`src/rtl/corrimiento_ctrl.sv`:
```
// Pattern sequencer for the LED-bar bidirectional shifter.
// Plays fill-left, fill-right or bouncing-dot through prescaled shift strobes.
module corrimiento_ctrl #(
  parameter int WIDTH  = 10,
  parameter int DIV    = 25000000,
  parameter int SWEEPS = 3
) (
  input  logic                       clk,
  input  logic                       rst,
  input  logic                       start,
  input  logic                       stop,
  input  logic [1:0]                 mode,
  output logic                       sh_enable,
  output logic                       sh_dir,
  output logic                       sh_in,
  output logic                       busy,
  output logic                       done,
  output logic                       aborted,
  output logic [$clog2(WIDTH+1)-1:0] step
);

  localparam int SW = $clog2(WIDTH + 1);
  localparam int CW = (DIV > 1) ? $clog2(DIV) : 1;
  localparam int NW = $clog2(SWEEPS + 1);

  localparam logic [CW-1:0] CNT_TOP = CW'(DIV - 1);
  localparam logic [CW-1:0] CNT_ONE = (DIV == 1) ? '0 : CW'(1);
  localparam logic [SW-1:0] LAST_W  = SW'(WIDTH - 1);
  localparam logic [SW-1:0] LAST_S  = SW'(WIDTH - 2);

  typedef enum logic [3:0] {
    S_IDLE,
    S_CLEAR,
    S_FILL,
    S_DRAIN,
    S_INJECT,
    S_RIGHT,
    S_LEFT,
    S_BCLR,
    S_DONE,
    S_ABORT
  } state_t;

  state_t          state, state_n;
  logic [CW-1:0]   cnt, cnt_n;
  logic [SW-1:0]   step_n, lastc;
  logic [NW-1:0]   sweep, sweep_n, sweep_inc;
  logic            bnc, bnc_n, rgt, rgt_n;
  logic            last, run_n, dir_n, in_n;

  always_comb begin
    lastc = LAST_W;
    unique case (state)
      S_INJECT, S_BCLR: lastc = '0;
      S_RIGHT, S_LEFT:  lastc = LAST_S;
      default:          lastc = LAST_W;
    endcase
  end

  assign last      = sh_enable && (step == lastc);
  assign sweep_inc = sweep + 1'b1;

  always_comb begin
    state_n = state;
    cnt_n   = (cnt == CNT_TOP) ? '0 : cnt + 1'b1;
    sweep_n = sweep;
    bnc_n   = bnc;
    rgt_n   = rgt;
    unique case (state)
      S_IDLE: begin
        cnt_n = '0;
        if (start && !stop) begin
          state_n = S_CLEAR;
          cnt_n   = CNT_ONE;
          sweep_n = '0;
          bnc_n   = mode[1];
          rgt_n   = ~mode[1] & mode[0];
        end
      end
      S_DONE: begin
        state_n = S_IDLE;
        cnt_n   = '0;
      end
      S_ABORT: begin
        if (last) state_n = S_IDLE;
      end
      default: begin
        if (stop) begin
          // the stop cycle counts as prescaler zero
          state_n = S_ABORT;
          cnt_n   = CNT_ONE;
        end else if (last) begin
          unique case (state)
            S_CLEAR:  state_n = bnc ? S_INJECT : S_FILL;
            S_FILL:   state_n = S_DRAIN;
            S_DRAIN:  state_n = S_DONE;
            S_INJECT: state_n = S_RIGHT;
            S_RIGHT:  state_n = S_LEFT;
            S_LEFT: begin
              sweep_n = sweep_inc;
              state_n = (sweep_inc < NW'(SWEEPS)) ? S_RIGHT : S_BCLR;
            end
            default:  state_n = S_DONE;
          endcase
        end
      end
    endcase
  end

  always_comb begin
    step_n = step;
    if (state_n != state) step_n = '0;
    else if (sh_enable)   step_n = step + 1'b1;
  end

  always_comb begin
    run_n = !(state_n inside {S_IDLE, S_DONE});
    dir_n = 1'b0;
    in_n  = 1'b0;
    unique case (state_n)
      S_CLEAR, S_DRAIN: dir_n = ~rgt_n;
      S_FILL: begin
        dir_n = ~rgt_n;
        in_n  = 1'b1;
      end
      S_INJECT: begin
        dir_n = 1'b1;
        in_n  = 1'b1;
      end
      S_RIGHT, S_ABORT: dir_n = 1'b1;
      default: begin
        dir_n = 1'b0;
        in_n  = 1'b0;
      end
    endcase
  end

  always_ff @(posedge clk) begin
    if (rst) begin
      state     <= S_IDLE;
      cnt       <= '0;
      step      <= '0;
      sweep     <= '0;
      bnc       <= 1'b0;
      rgt       <= 1'b0;
      sh_enable <= 1'b0;
      sh_dir    <= 1'b0;
      sh_in     <= 1'b0;
      busy      <= 1'b0;
      done      <= 1'b0;
      aborted   <= 1'b0;
    end else begin
      state     <= state_n;
      cnt       <= cnt_n;
      step      <= step_n;
      sweep     <= sweep_n;
      bnc       <= bnc_n;
      rgt       <= rgt_n;
      sh_enable <= run_n && (cnt_n == '0);
      sh_dir    <= dir_n;
      sh_in     <= in_n;
      busy      <= run_n;
      done      <= (state_n == S_DONE);
      aborted   <= (state == S_ABORT) && last;
    end
  end

endmodule

```
`config.mk`:
```
export PLATFORM = ihp-sg13g2
export DESIGN_NAME = corrimiento_ctrl
export DESIGN_NICKNAME = d
export VERILOG_FILES = /design/src/rtl/corrimiento_ctrl.sv
export SDC_FILE = /design/constraint.sdc
export NUM_CORES = 1
export LEC_CHECK = 0
export BUFFER_PORTS_ARGS = -buffer_cell sg13g2_buf_2
export CAP_MARGIN = 20
export CORE_UTILIZATION = 65
export CTS_CLUSTER_DIAMETER = 100
export DETAILED_ROUTE_END_ITERATION = 10
export PLACE_DENSITY = 0.95
export SLEW_MARGIN = 5
export SYNTH_ARGS = -nofsm -noshare
export SYNTH_HDL_FRONTEND = slang
export SYNTH_SLANG_ARGS = --single-unit
```
`constraint.sdc`:
```
create_clock -name clk -period 2.2 [get_ports clk]
set_input_delay 0.66 -clock clk [delete_from_list [all_inputs] [get_ports clk]]
set_output_delay 0.66 -clock clk [all_outputs]
set_load 0.01 [all_outputs]
```
==> Word-level counts from Yosys, hierarchy flattened <==
Index checks and enable logic that the tools add are counted.
{ "op_classes": {"order_cmp": 1, "n_reduce_logical": 21, "mul": 0, "n_eq_ne": 20, "div_mod_pow": 0, "addsub": 3, "muxes": 22, "shift": 0, "bitwise": 4} }
{ "ops": {"columns": ["operator", "n"], "rows": [
  ["one-hot mux 25 bit (3 select lines)", 1],
  ["2-to-1 mux 25 bit", 2],
  ["adder 25 x 1 -> 25 bit (second input constant)", 1],
  ["== test 25 bit (second input constant)", 1],
  ["logical NOT 25 bit", 1],
  ["== test 4 x 3 -> 1 bit (second input constant)", 6],
  ["one-hot mux 4 bit (5 select lines)", 1],
  ["== test 4 bit (second input constant)", 4],
  ["2-to-1 mux 4 bit", 4],
  ["== test 4 x 2 -> 1 bit (second input constant)", 3],
  ["one-hot mux 4 bit (3 select lines)", 1],
  ["2-to-1 mux 2 bit", 5],
  ["OR reduction 2 bit", 5],
  ["== test 4 x 1 -> 1 bit (second input constant)", 2],
  ["logical NOT 4 bit", 2],
  ["one-hot mux 4 bit (2 select lines)", 1],
  ["nonzero test 2 bit", 3],
  ["OR reduction 3 bit", 2],
  ["AND reduction 5 bit", 1],
  ["adder 4 x 1 -> 4 bit (second input constant)", 1],
  ["== test 4 bit", 1],
  ["logical AND 1 bit", 4],
  ["2-to-1 mux 1 bit", 4],
  ["!= test 4 bit", 1],
  ["11 further kinds", 14]
]} }
{ "word_totals": {"mem_bits_rw": 0, "mem_bits_ro": 0, "output_inout_bits": 10, "register_bits": 43, "word_cells": 83, "in_bits": 6, "mem_count": 0, "latchBits": 0} }

==> Logic depth before layout (Yosys ltp) <==
Gate-level depths: netlist (run 1).
{ "logic_depth": {"depth_word": 12, "mapped_depth": 9} }

==> Least setup slack after synthesis (run 1) <==
OpenSTA, ideal clock, no wires.
{ "synth_timing": {"path_kind": "input -> register", "startpoint": "input port stop", "endpoint": "register step[0]", "stages": 7, "path_slack_ns": 0.567, "arrival_time_ns": 1.508, "t_required_ns": 2.075, "setup_time_ns": 0.125, "cell_sequence": "nor2_2 nand3_1 and2_1 and2_1 a221oi_1 nand4_1 nor2_1"} }
{ "synth_via": {"elab_chain_cells": 6, "word_cells_on_any_way": 7} }
{ "synth_lines": {"columns": ["element", "line_no", "source"], "rows": [
  ["start, declared", "11", "input logic stop,"],
  ["logical NOT 1 bit", "72", "if (start && !stop) begin"],
  ["logical AND 1 bit", "72", null],
  ["2-to-1 mux 4 bit", "72", null],
  ["one-hot mux 4 bit (3 select lines) *", "69", "unique case (state)"],
  ["!= test 4 bit *", "112", "if (state_n != state) step_n = '0;"],
  ["OR reduction 2 bit (no source line) *", null, null],
  ["end signal, assigned", "155", "step <= step_n;"],
  ["end, declared", "19", "output logic [$clog2(WIDTH+1)-1:0] step"]
]} }
Every way passes the cells marked *; elsewhere a longest branch is shown, timed or not.
A chain may end at the register's enable or synchronous reset.

==> Worst setup path in the final report (run 1) <==
{ "layout_timing": {"startpoint": "input port stop", "endpoint": "register step[1]"} }
The elaborated chain is that of the path after synthesis.

==> impl_metrics.toml, run 1 <==
[outcome]
status = "complete, no violations"

[critical_path]
end_kind = "flop"
arrival_ns = 1.88
crit_path_start_kind = "input pin"
required_ns = 2.30
criticalPathCategory = "input pin to flop"
cp-endpoint = "step[1]"
r2r_start = "state[0]"
r2r-end = "step[1]"
cp_max_fo = 8
crit_start = "stop"
ff2ff_path_depth = 8
r2r_slack_ns = 0.47

[detailed_routing]
ant_nets = 0
vias = 2190
metal4_length_um = 275
drtIter0Drc = 96
firstDrtPassIters = 4
drc = 0
drt-total-wl_um = 7320
vias_per_cell = 6.00
avgRoutedWirePerCell_um = 20.0
wl_metal3_um = 3210
wl_metal2_um = 3790

[sta]
drv_fanout = 0
finalClockSkew_ns = 0.00506
fin_tns_setup_ns = 0
hold_viol = 0
min_period_ns = 1.79
worstMarginPinSlew_ns = 0.316
period_share = 0.812
slew_headroom = 0.874
setup_viol = 0
rsz0062_at_grt = "false"
slew_violations = 0
fmax_mhz = 560

[power_and_ir_drop]
pwr-share-comb = 0.081
p_int_mw = 1.28
switching_share = 0.171
seqPwrFrac = 0.707
power_density_nw_per_um2 = 296
p_leak_nw = 136
switching_power_uw = 265
clkPwrFrac = 0.212
peakVddDrop_mv = 1.88

[clocking]
clk_path_buf_depth = 2
clock-sinks = 43
cts_tree = "done"
cts_resized = 0
cts-hold-fix-buffers = 0
htree_levels = 3
clk_root_buffer_cell = "buf_4"
cts_setup_buffers = 0
clk_latency_ns = 0.22
clk_pin_slew_ns = 0.04
numCtsBuffers = 9

[finish]
num-nets-final = 368
final_util = 0.743
fin_area_um2 = 5220
syn_to_final_growth_pct = 11.5
drive_gt1_frac = 0.0904
n_antenna_cell = 0

[hold_path]
hp-class = "flop to flop"

[synth]
ys.flop_type = "dfrbpq_1"
synthTopCellsByCount = "nor2_1 (45), dfrbpq_1 (43), nand2_1 (26)"
synth_area_um2 = 4680
yosysMostFrequentCell = "nor2_1"
yosysTopAreaCell = "dfrbpq_1"
synth_warnings = 1
synth-seq-cells = 43
syn_avg_cell_area_um2 = 15.9
ys_seq_area_frac = 0.450
synth.area.top_cells = "dfrbpq_1 (45%), nor2_1 (7.0%), xor2_1 (5.0%)"
synth_cell_type_count = 35
yosysTopAreaCellShare = 0.450
netlist_instances = 295

[floorplanning]
rows = 22
die-width_um = 120
dieArea_um2 = 14400
start_util = 0.666
coreArea_um2 = 7030
tapCellCount = 0
boundaryPins = 16
die_h_um = 120

[job]
cap_violations = 0

[global_route]
grt_pass1_wl_um = 12400
grt_max_degree = 9
antenna_found_initial = 0
gr-total-overflow = 0
gr-usage-all-layers = 0.0767
grt_pass1_vias = 2134

[place]
post-dp-hpwl_um = 5810
io_buffers = 15
placed_area_um2 = 5060
place_congestion = 0.519
==> sequential cells by signal, summed over array words and instances (netlist names) <==
name       count
aborted        1
sweep          2
sh_in          1
sh_enable      1
rgt            1
state          4
step           4
sh_dir         1
busy           1
cnt           25
bnc            1
done           1
==> placed cells by master (no fill, tap or decap), drive strengths merged, types with 3 or more instances in the layout <==
master  netlist  routed
a21oi        13      13
a21o          6       6
inv           9      14
nand2b        4       4
nor2         47      47
and2          7       7
dfrbpq       43      43
mux2          3       3
xnor2        15      15
nor4         11      11
tiehi         1      43
nor2b         6       6
xor2         16      16
nand2        27      27
and4          7       7
o21ai        13      13
nand3        13      13
nor3         11      11
buf          10      33
a221oi        5       5
nand4        13      13
or2           4       4
and3          4       4
==> metrics by stage <==
| stage | cells | hold slack (ns) | setup slack, ns | power (mW) |
|---|---|---|---|---|
| floorplan | 337 | 0.296 | 0.567 | 1.20 |
| global placement | 351 | 0.323 | 0.305 | 1.23 |
| detailed placement | 351 | 0.340 | 0.235 | 1.23 |
| CTS | 365 | 0.354 | 0.470 | 1.55 |
| global route | 365 | 0.376 | 0.281 | 1.60 |
| finish | 365 | 0.348 | 0.413 | 1.55 |
==> layer usage <==
| layer | track usage | vias up | part of all wire |
|---|---|---|---|
| Metal1 | - | 1161 | - |
| Metal3 | 0.118 | 67 | 0.44 |
| Metal2 | 0.199 | 956 | 0.52 |
| Metal4 | 0 | 6 | 0.038 |
| Metal5 | 0 | - | 0.0046 |
==> worst max-delay path, cell delays in order <==
cell      delay, ns
buf_2          0.10
nor2_2         0.12
nand3_1        0.21
and2_1         0.16
and2_1         0.08
a221oi_1       0.12
nand4_1        0.32
nor2_1         0.11
==> worst min path at each step <==
stage | from | end | slack, ns | cells past startpoint
2_1_floorplan | sweep[0] | sweep[1] | 0.30 | 2
3_3_place_gp | sweep[0] | sweep[1] | 0.32 | 2
3_5_place_dp | sweep[0] | sweep[1] | 0.34 | 2
4_1_cts | cnt[14] | cnt[14] | 0.35 | 2
5_1_grt | cnt[4] | cnt[4] | 0.38 | 2
6_report | cnt[5] | cnt[5] | 0.35 | 2
==> power by group through the flow <==
| stage | Combinational (mW) | Sequential, mW | Clock, mW |
|---|---|---|---|
| after global routing | 0.140 | 1.09 | 0.368 |
| after detailed placement | 0.121 | 1.11 | 0 |
| final | 0.125 | 1.09 | 0.328 |
| after CTS | 0.121 | 1.09 | 0.337 |
| after floorplan | 0.0975 | 1.10 | 0 |
| after global placement | 0.119 | 1.11 | 0 |
==> layout make-up <==
cell class / count / area, µm²
flip-flops and latches: 43 / 2110
clock inverters: 5 / 27.2
multi-input cells: 232 / 2390
clock buffers: 9 / 131
repair buffers: 24 / 201
fillers: 315 / 1810
tie cells: 43 / 312
inverters: 9 / 49.0
==> logic make-up after synthesis <==
family          Yosys count  share of synthesized area
simple gates            159                      0.316
flops                    43                      0.450
compound gates           39                     0.0868
xor+xnor                 31                     0.0961
buf+inv                  19                     0.0376
mux                       3                     0.0116
other cells               1                    0.00155
Power figures use the tool's default switching activity.
==> inputs of run 2 (changes only) <==
- ABC_AREA: not set -> 1
- CORE_UTILIZATION: 65 -> 54
- PLACE_DENSITY: 0.95 -> 0.85
- clock period: 2.2 -> 1.6 ns (I/O delays scaled with it)
==> impl_metrics.toml, run 2 <==
[critical_path]
r2r_slack_ns = -0.26
crit_path_start_kind = "flop"
required_ns = 1.70
cp_max_fo = 5
arrival_ns = 1.97
criticalPathCategory = "flop to flop"
end_kind = "flop"

[finish]
largest_reg_flops = 25
final_util = 0.798
mostFrequentLayoutCells = "buf_1 (123), nor2_1 (51), tiehi (43), inv_1 (41), dfrbpq_1 (41)"
n_antenna_cell = 0
regMostFlops = "cnt"
syn_to_final_growth_pct = 41.0
reg_top3 = "cnt (25), state (4), step (4)"
num-nets-final = 528
mostFrequentLayoutCell = "buf_1"
drive_gt1_frac = 0.175
fin_cells = 525
fin_area_um2 = 6230

[floorplanning]
die_h_um = 125
boundaryPins = 16
coreArea_um2 = 7800
rows = 23
dieArea_um2 = 15700
start_util = 0.566
tapCellCount = 0
die-width_um = 125

[clocking]
cts-hold-fix-buffers = 0
cts_tree = "done"
htree_levels = 3
numCtsBuffers = 9
clk_path_buf_depth = 2
clk_latency_ns = 0.23
clk_pin_slew_ns = 0.05
clk_root_buffer_cell = "buf_4"
clock-sinks = 43

[synth]
netlist_instances = 322
synth-seq-cells = 43
synth_cell_type_count = 25
yosys.area_share.simple = 0.387
yosysMostFrequentCell = "nor2_1"
synthTopCellsByCount = "nor2_1 (61), dfrbpq_1 (43), inv_1 (42)"
ys_seq_area_frac = 0.477
synth_area_um2 = 4420
ys.flop_type = "dfrbpq_1"
yosysTopAreaCellShare = 0.477
synth_compound_area_frac = 0.0505
yosysTopAreaCell = "dfrbpq_1"
syn_avg_cell_area_um2 = 13.7
synth_comb_area_leader = "simple AND/OR/NAND/NOR gates"
synth_warnings = 1
synthXorXnorAreaFrac = 0.0230
synth_mux_area_frac = 0
synth.area.top_cells = "dfrbpq_1 (48%), nor2_1 (10%), nand2_1 (6.4%)"

[sta]
worstMarginPinSlew_ns = 0.218
period_share = 1.16
rsz0062_at_grt = "true"
slew_violations = 0
worst_slack_ns = -0.264
finalClockSkew_ns = 0.00591
fmax_mhz = 537
slew_headroom = 0.913
setup_viol = 19
drv_fanout = 0
min_period_ns = 1.86
hold_viol = 0

[global_route]
grt_pass1_wl_um = 14800
grt_max_degree = 9
gr-total-overflow = 0
gr-usage-all-layers = 0.0823
grt_pass1_vias = 2601
antenna_found_initial = 0

[detailed_routing]
ant_nets = 0
drc = 0
vias = 2888
drtIter0Drc = 200
avgRoutedWirePerCell_um = 19.8
vias_per_cell = 5.50
firstDrtPassIters = 4
drt-total-wl_um = 10400

[place]
placed_area_um2 = 5610
io_buffers = 15
place_congestion = 0.449
placed_cells = 477
post-dp-hpwl_um = 6590

[power_and_ir_drop]
peakVddDrop_mv = 4.23
p_leak_nw = 142
power_density_nw_per_um2 = 355

[hold_path]
hp-class = "flop to flop"

[outcome]
violations = "setup timing"
status = "finished, violations left"

[job]
cap_violations = 0
==> run 2: changes by cell type in the layout (fill, tap and decap cells not counted), moves of 10 or more <==
cell     previous run  this run
nand2_2             1        12
nand3_1            13        28
nor3_2              3        17
nor2_2              2        12
xor2_1             16         0
buf_2              15        25
buf_1               9       123
inv_1              14        41
==> run 2: timing repair <==
action | in CTS | in global routing
setup endpoints to repair | 15 | 24
pin swaps | 6 | 10
resized for setup | 19 | 32
setup buffers | 17 | 18
==> run 2: layout make-up <==
type / instances / area [µm²]
multi-input cells: 231 / 2230
fillers: 282 / 1570
clock inverters: 5 / 27.2
flip-flops and latches: 43 / 2110
tie cells: 43 / 312
repair buffers: 151 / 1170
clock buffers: 9 / 131
inverters: 43 / 250
==> run 2: worst max-delay path: stages, from the launching register on <==
cell	delay, ns
dfrbpq_2	0.20
inv_4	0.03
nor3_2	0.11
nand4_1	0.17
nor3_2	0.14
nand4_1	0.21
nor3_2	0.16
nand4_1	0.15
buf_4	0.12
nor2_2	0.07
nand2_2	0.07
nand3_1	0.07
nand3_1	0.13
nor3_2	0.10
==> run 2: worst paths after layout <==
check / depth (start not counted) / from / endpoint
worst min-delay path: 2 / sweep[1] / sweep[1]
worst min register to register: 2 / sweep[1] / sweep[1]
worst max-delay path: 13 / cnt[2] / sh_enable
worst max register to register: 13 / cnt[2] / sh_enable
==> run 2: cell families after synthesis <==
logic type      after synthesis
xor+xnor                      7
buf+inv                      47
flops                        43
other cells                   1
compound gates               24
simple gates                200
==> run 2: power breakdown <==
part           internal (mW)  switching (mW)
combinational          0.102           0.145
clock                  0.216           0.252
sequential              1.48          0.0113
==> run 2: stage by stage <==
step / setup WS, ns / hold WS (ns) / power (mW) / setup TNS (ns)
global placement: -0.178 / 0.293 / 1.70 / -0.751
global route: -0.377 / 0.342 / 2.31 / -5.47
CTS: -0.151 / 0.312 / 2.17 / -0.673
finish: -0.264 / 0.314 / 2.21 / -2.55
floorplan: -0.166 / 0.278 / 1.62 / -0.435
detailed placement: -0.249 / 0.298 / 1.71 / -1.58
==> run 2: routing by layer <==
metal   GRT usage  routed length (µm)  share of wire  up-vias
Metal2      0.217                5200           0.50     1235
Metal5          0                  73         0.0070        -
Metal1          -                   -              -     1446
Metal4    0.00848                1270           0.12        4
Metal3      0.118                3870           0.37      203
==> inputs of run 3 (changes only) <==
- BUFFER_PORTS_ARGS: -buffer_cell sg13g2_buf_2 -> -buffer_cell sg13g2_buf_1
==> impl_metrics.toml, run 3 (same netlist as run 2, synthesis figures left out) <==
[outcome]
status = "finished, violations left"
violations = "setup timing"

[detailed_routing]
avgRoutedWirePerCell_um = 20.3
drt-total-wl_um = 10300
vias = 2824
wl_metal3_um = 3750
drc = 0
drtIter0Drc = 338
ant_nets = 0
metal4_length_um = 1200
firstDrtPassIters = 4
vias_per_cell = 5.56
wl_metal2_um = 5340

[critical_path]
r2r_start = "cnt[1]"
crit_path_start_kind = "flop"
required_ns = 1.71
critPathSlowestCell = "dfrbpq_2"
crit_top_cell = "nor3_2"
crit_start = "cnt[1]"
cp_cell_sequence = "nand2_2 -> nor3_2 -> nand4_1 -> buf_1 -> nor3_2 -> nand4_1 -> nor3_2 -> nand4_1 -> buf_4 -> nor3_2 -> nand3_1 -> nand2_1 -> nor2_1 -> nor3_2"
arrival_ns = 1.95
cp_max_fo = 4
r2r_slack_ns = -0.25
ff2ff_path_depth = 14
end_kind = "flop"
critical-path-max-stage-delay_ns = 0.19
r2r-end = "sh_enable"
criticalPathCategory = "flop to flop"
cp-endpoint = "sh_enable"

[power_and_ir_drop]
pwr-share-comb = 0.112
p_total_mw = 2.21
switching_power_uw = 412
power_density_nw_per_um2 = 358
p_int_mw = 1.80
peakVddDrop_mv = 5.01
p_leak_nw = 144
clkPwrFrac = 0.212
switching_share = 0.186
seqPwrFrac = 0.677

[sta]
hold_viol = 0
finalClockSkew_ns = 0.0113
timing.hold.ws_ns = 0.318
slew_violations = 0
slew_headroom = 0.903
setup_viol = 14
fmax_mhz = 541
rsz0062_at_grt = "true"
drv_fanout = 0
worst_slack_ns = -0.247
worstMarginPinSlew_ns = 0.243
period_share = 1.15
min_period_ns = 1.85

[finish]
drive_gt1_frac = 0.183
mostFrequentLayoutCell = "buf_1"
syn_to_final_growth_pct = 39.6
num-nets-final = 511
reg_top3 = "cnt (25), state (4), step (4)"
fin_cells = 508
mostFrequentLayoutCells = "buf_1 (118), nor2_1 (43), tiehi (43), dfrbpq_1 (39), inv_1 (38)"
n_antenna_cell = 0
regMostFlops = "cnt"
largest_reg_flops = 25

[global_route]
antenna_found_initial = 0
gr-total-overflow = 0
grt_max_degree = 9
gr-usage-all-layers = 0.0860
grt_pass1_wl_um = 15200
grt_pass1_vias = 2587

[place]
placed_cells = 475
post-dp-hpwl_um = 6770
io_buffers = 15
place_congestion = 0.449

[clocking]
cts_tree = "done"
clk_path_buf_depth = 2
htree_levels = 3
clk_root_buffer_cell = "buf_4"
numCtsBuffers = 9
clk_pin_slew_ns = 0.05
clock-sinks = 43
clk_latency_ns = 0.23

[floorplanning]
tapCellCount = 0
die-width_um = 125
dieArea_um2 = 15700
start_util = 0.566
boundaryPins = 16
coreArea_um2 = 7800
rows = 23
die_h_um = 125

[job]
cap_violations = 0

[hold_path]
hp-class = "flop to flop"
[run 3: layer usage]
metal,share of wire,track usage
Metal4,0.12,0.00485
Metal5,0.00058,0
Metal3,0.36,0.121
Metal2,0.52,0.233
[run 3: critical path: cells and delay by family, from the launching register on]
family,cells,cell delay (ns)
buf+inv,2,0.23
flops,1,0.19
simple gates,12,1.31
[run 3: area by class of cell]
cell class              count  area (µm²)
repair buffers            134        1060
tie cells                  43         312
fillers                   298        1630
clock inverters             5        27.2
flip-flops and latches     43        2110
inverters                  43         267
clock buffers               9         131
multi-input cells         231        2260
[run 3: power by group through the flow]
| stage | clock (mW) | combinational, mW | sequential (mW) |
|---|---|---|---|
| after floorplan | 0 | 0.109 | 1.52 |
| after global placement | 0 | 0.186 | 1.51 |
| after detailed placement | 0 | 0.192 | 1.51 |
| after CTS | 0.476 | 0.206 | 1.49 |
| after global routing | 0.532 | 0.270 | 1.49 |
| final | 0.468 | 0.247 | 1.50 |
[run 3: repair_timing]
action / 4_1_cts / 5_1_grt
resized for setup: 19 / 56
pin swaps: 9 / 18
setup endpoints to repair: 14 / 24
hold buffers: 0 / 0
setup buffers: 14 / 8
[run 3: worst min-delay path by stage]
stage	endpoint	slack, ns	depth (start not counted)	from
CTS	sweep[1]	0.32	2	sweep[1]
floorplan	sweep[1]	0.28	2	sweep[1]
detailed placement	sweep[1]	0.30	2	sweep[1]
finish	sweep[1]	0.32	2	sweep[1]
global placement	sweep[1]	0.29	2	sweep[1]
global route	sweep[1]	0.35	2	sweep[1]
[run 3: per-stage QoR]
stage               instance area (µm²)  setup TNS, ns  utilization  worst slack, ns
floorplan                          4730         -0.435            -           -0.166
detailed placement                 5550          -1.51        0.711           -0.240
global placement                   5550         -0.745        0.711           -0.171
global route                       6170          -4.15        0.791           -0.417
finish                             6170          -1.97        0.791           -0.247
CTS                                5900         -0.730        0.757           -0.142
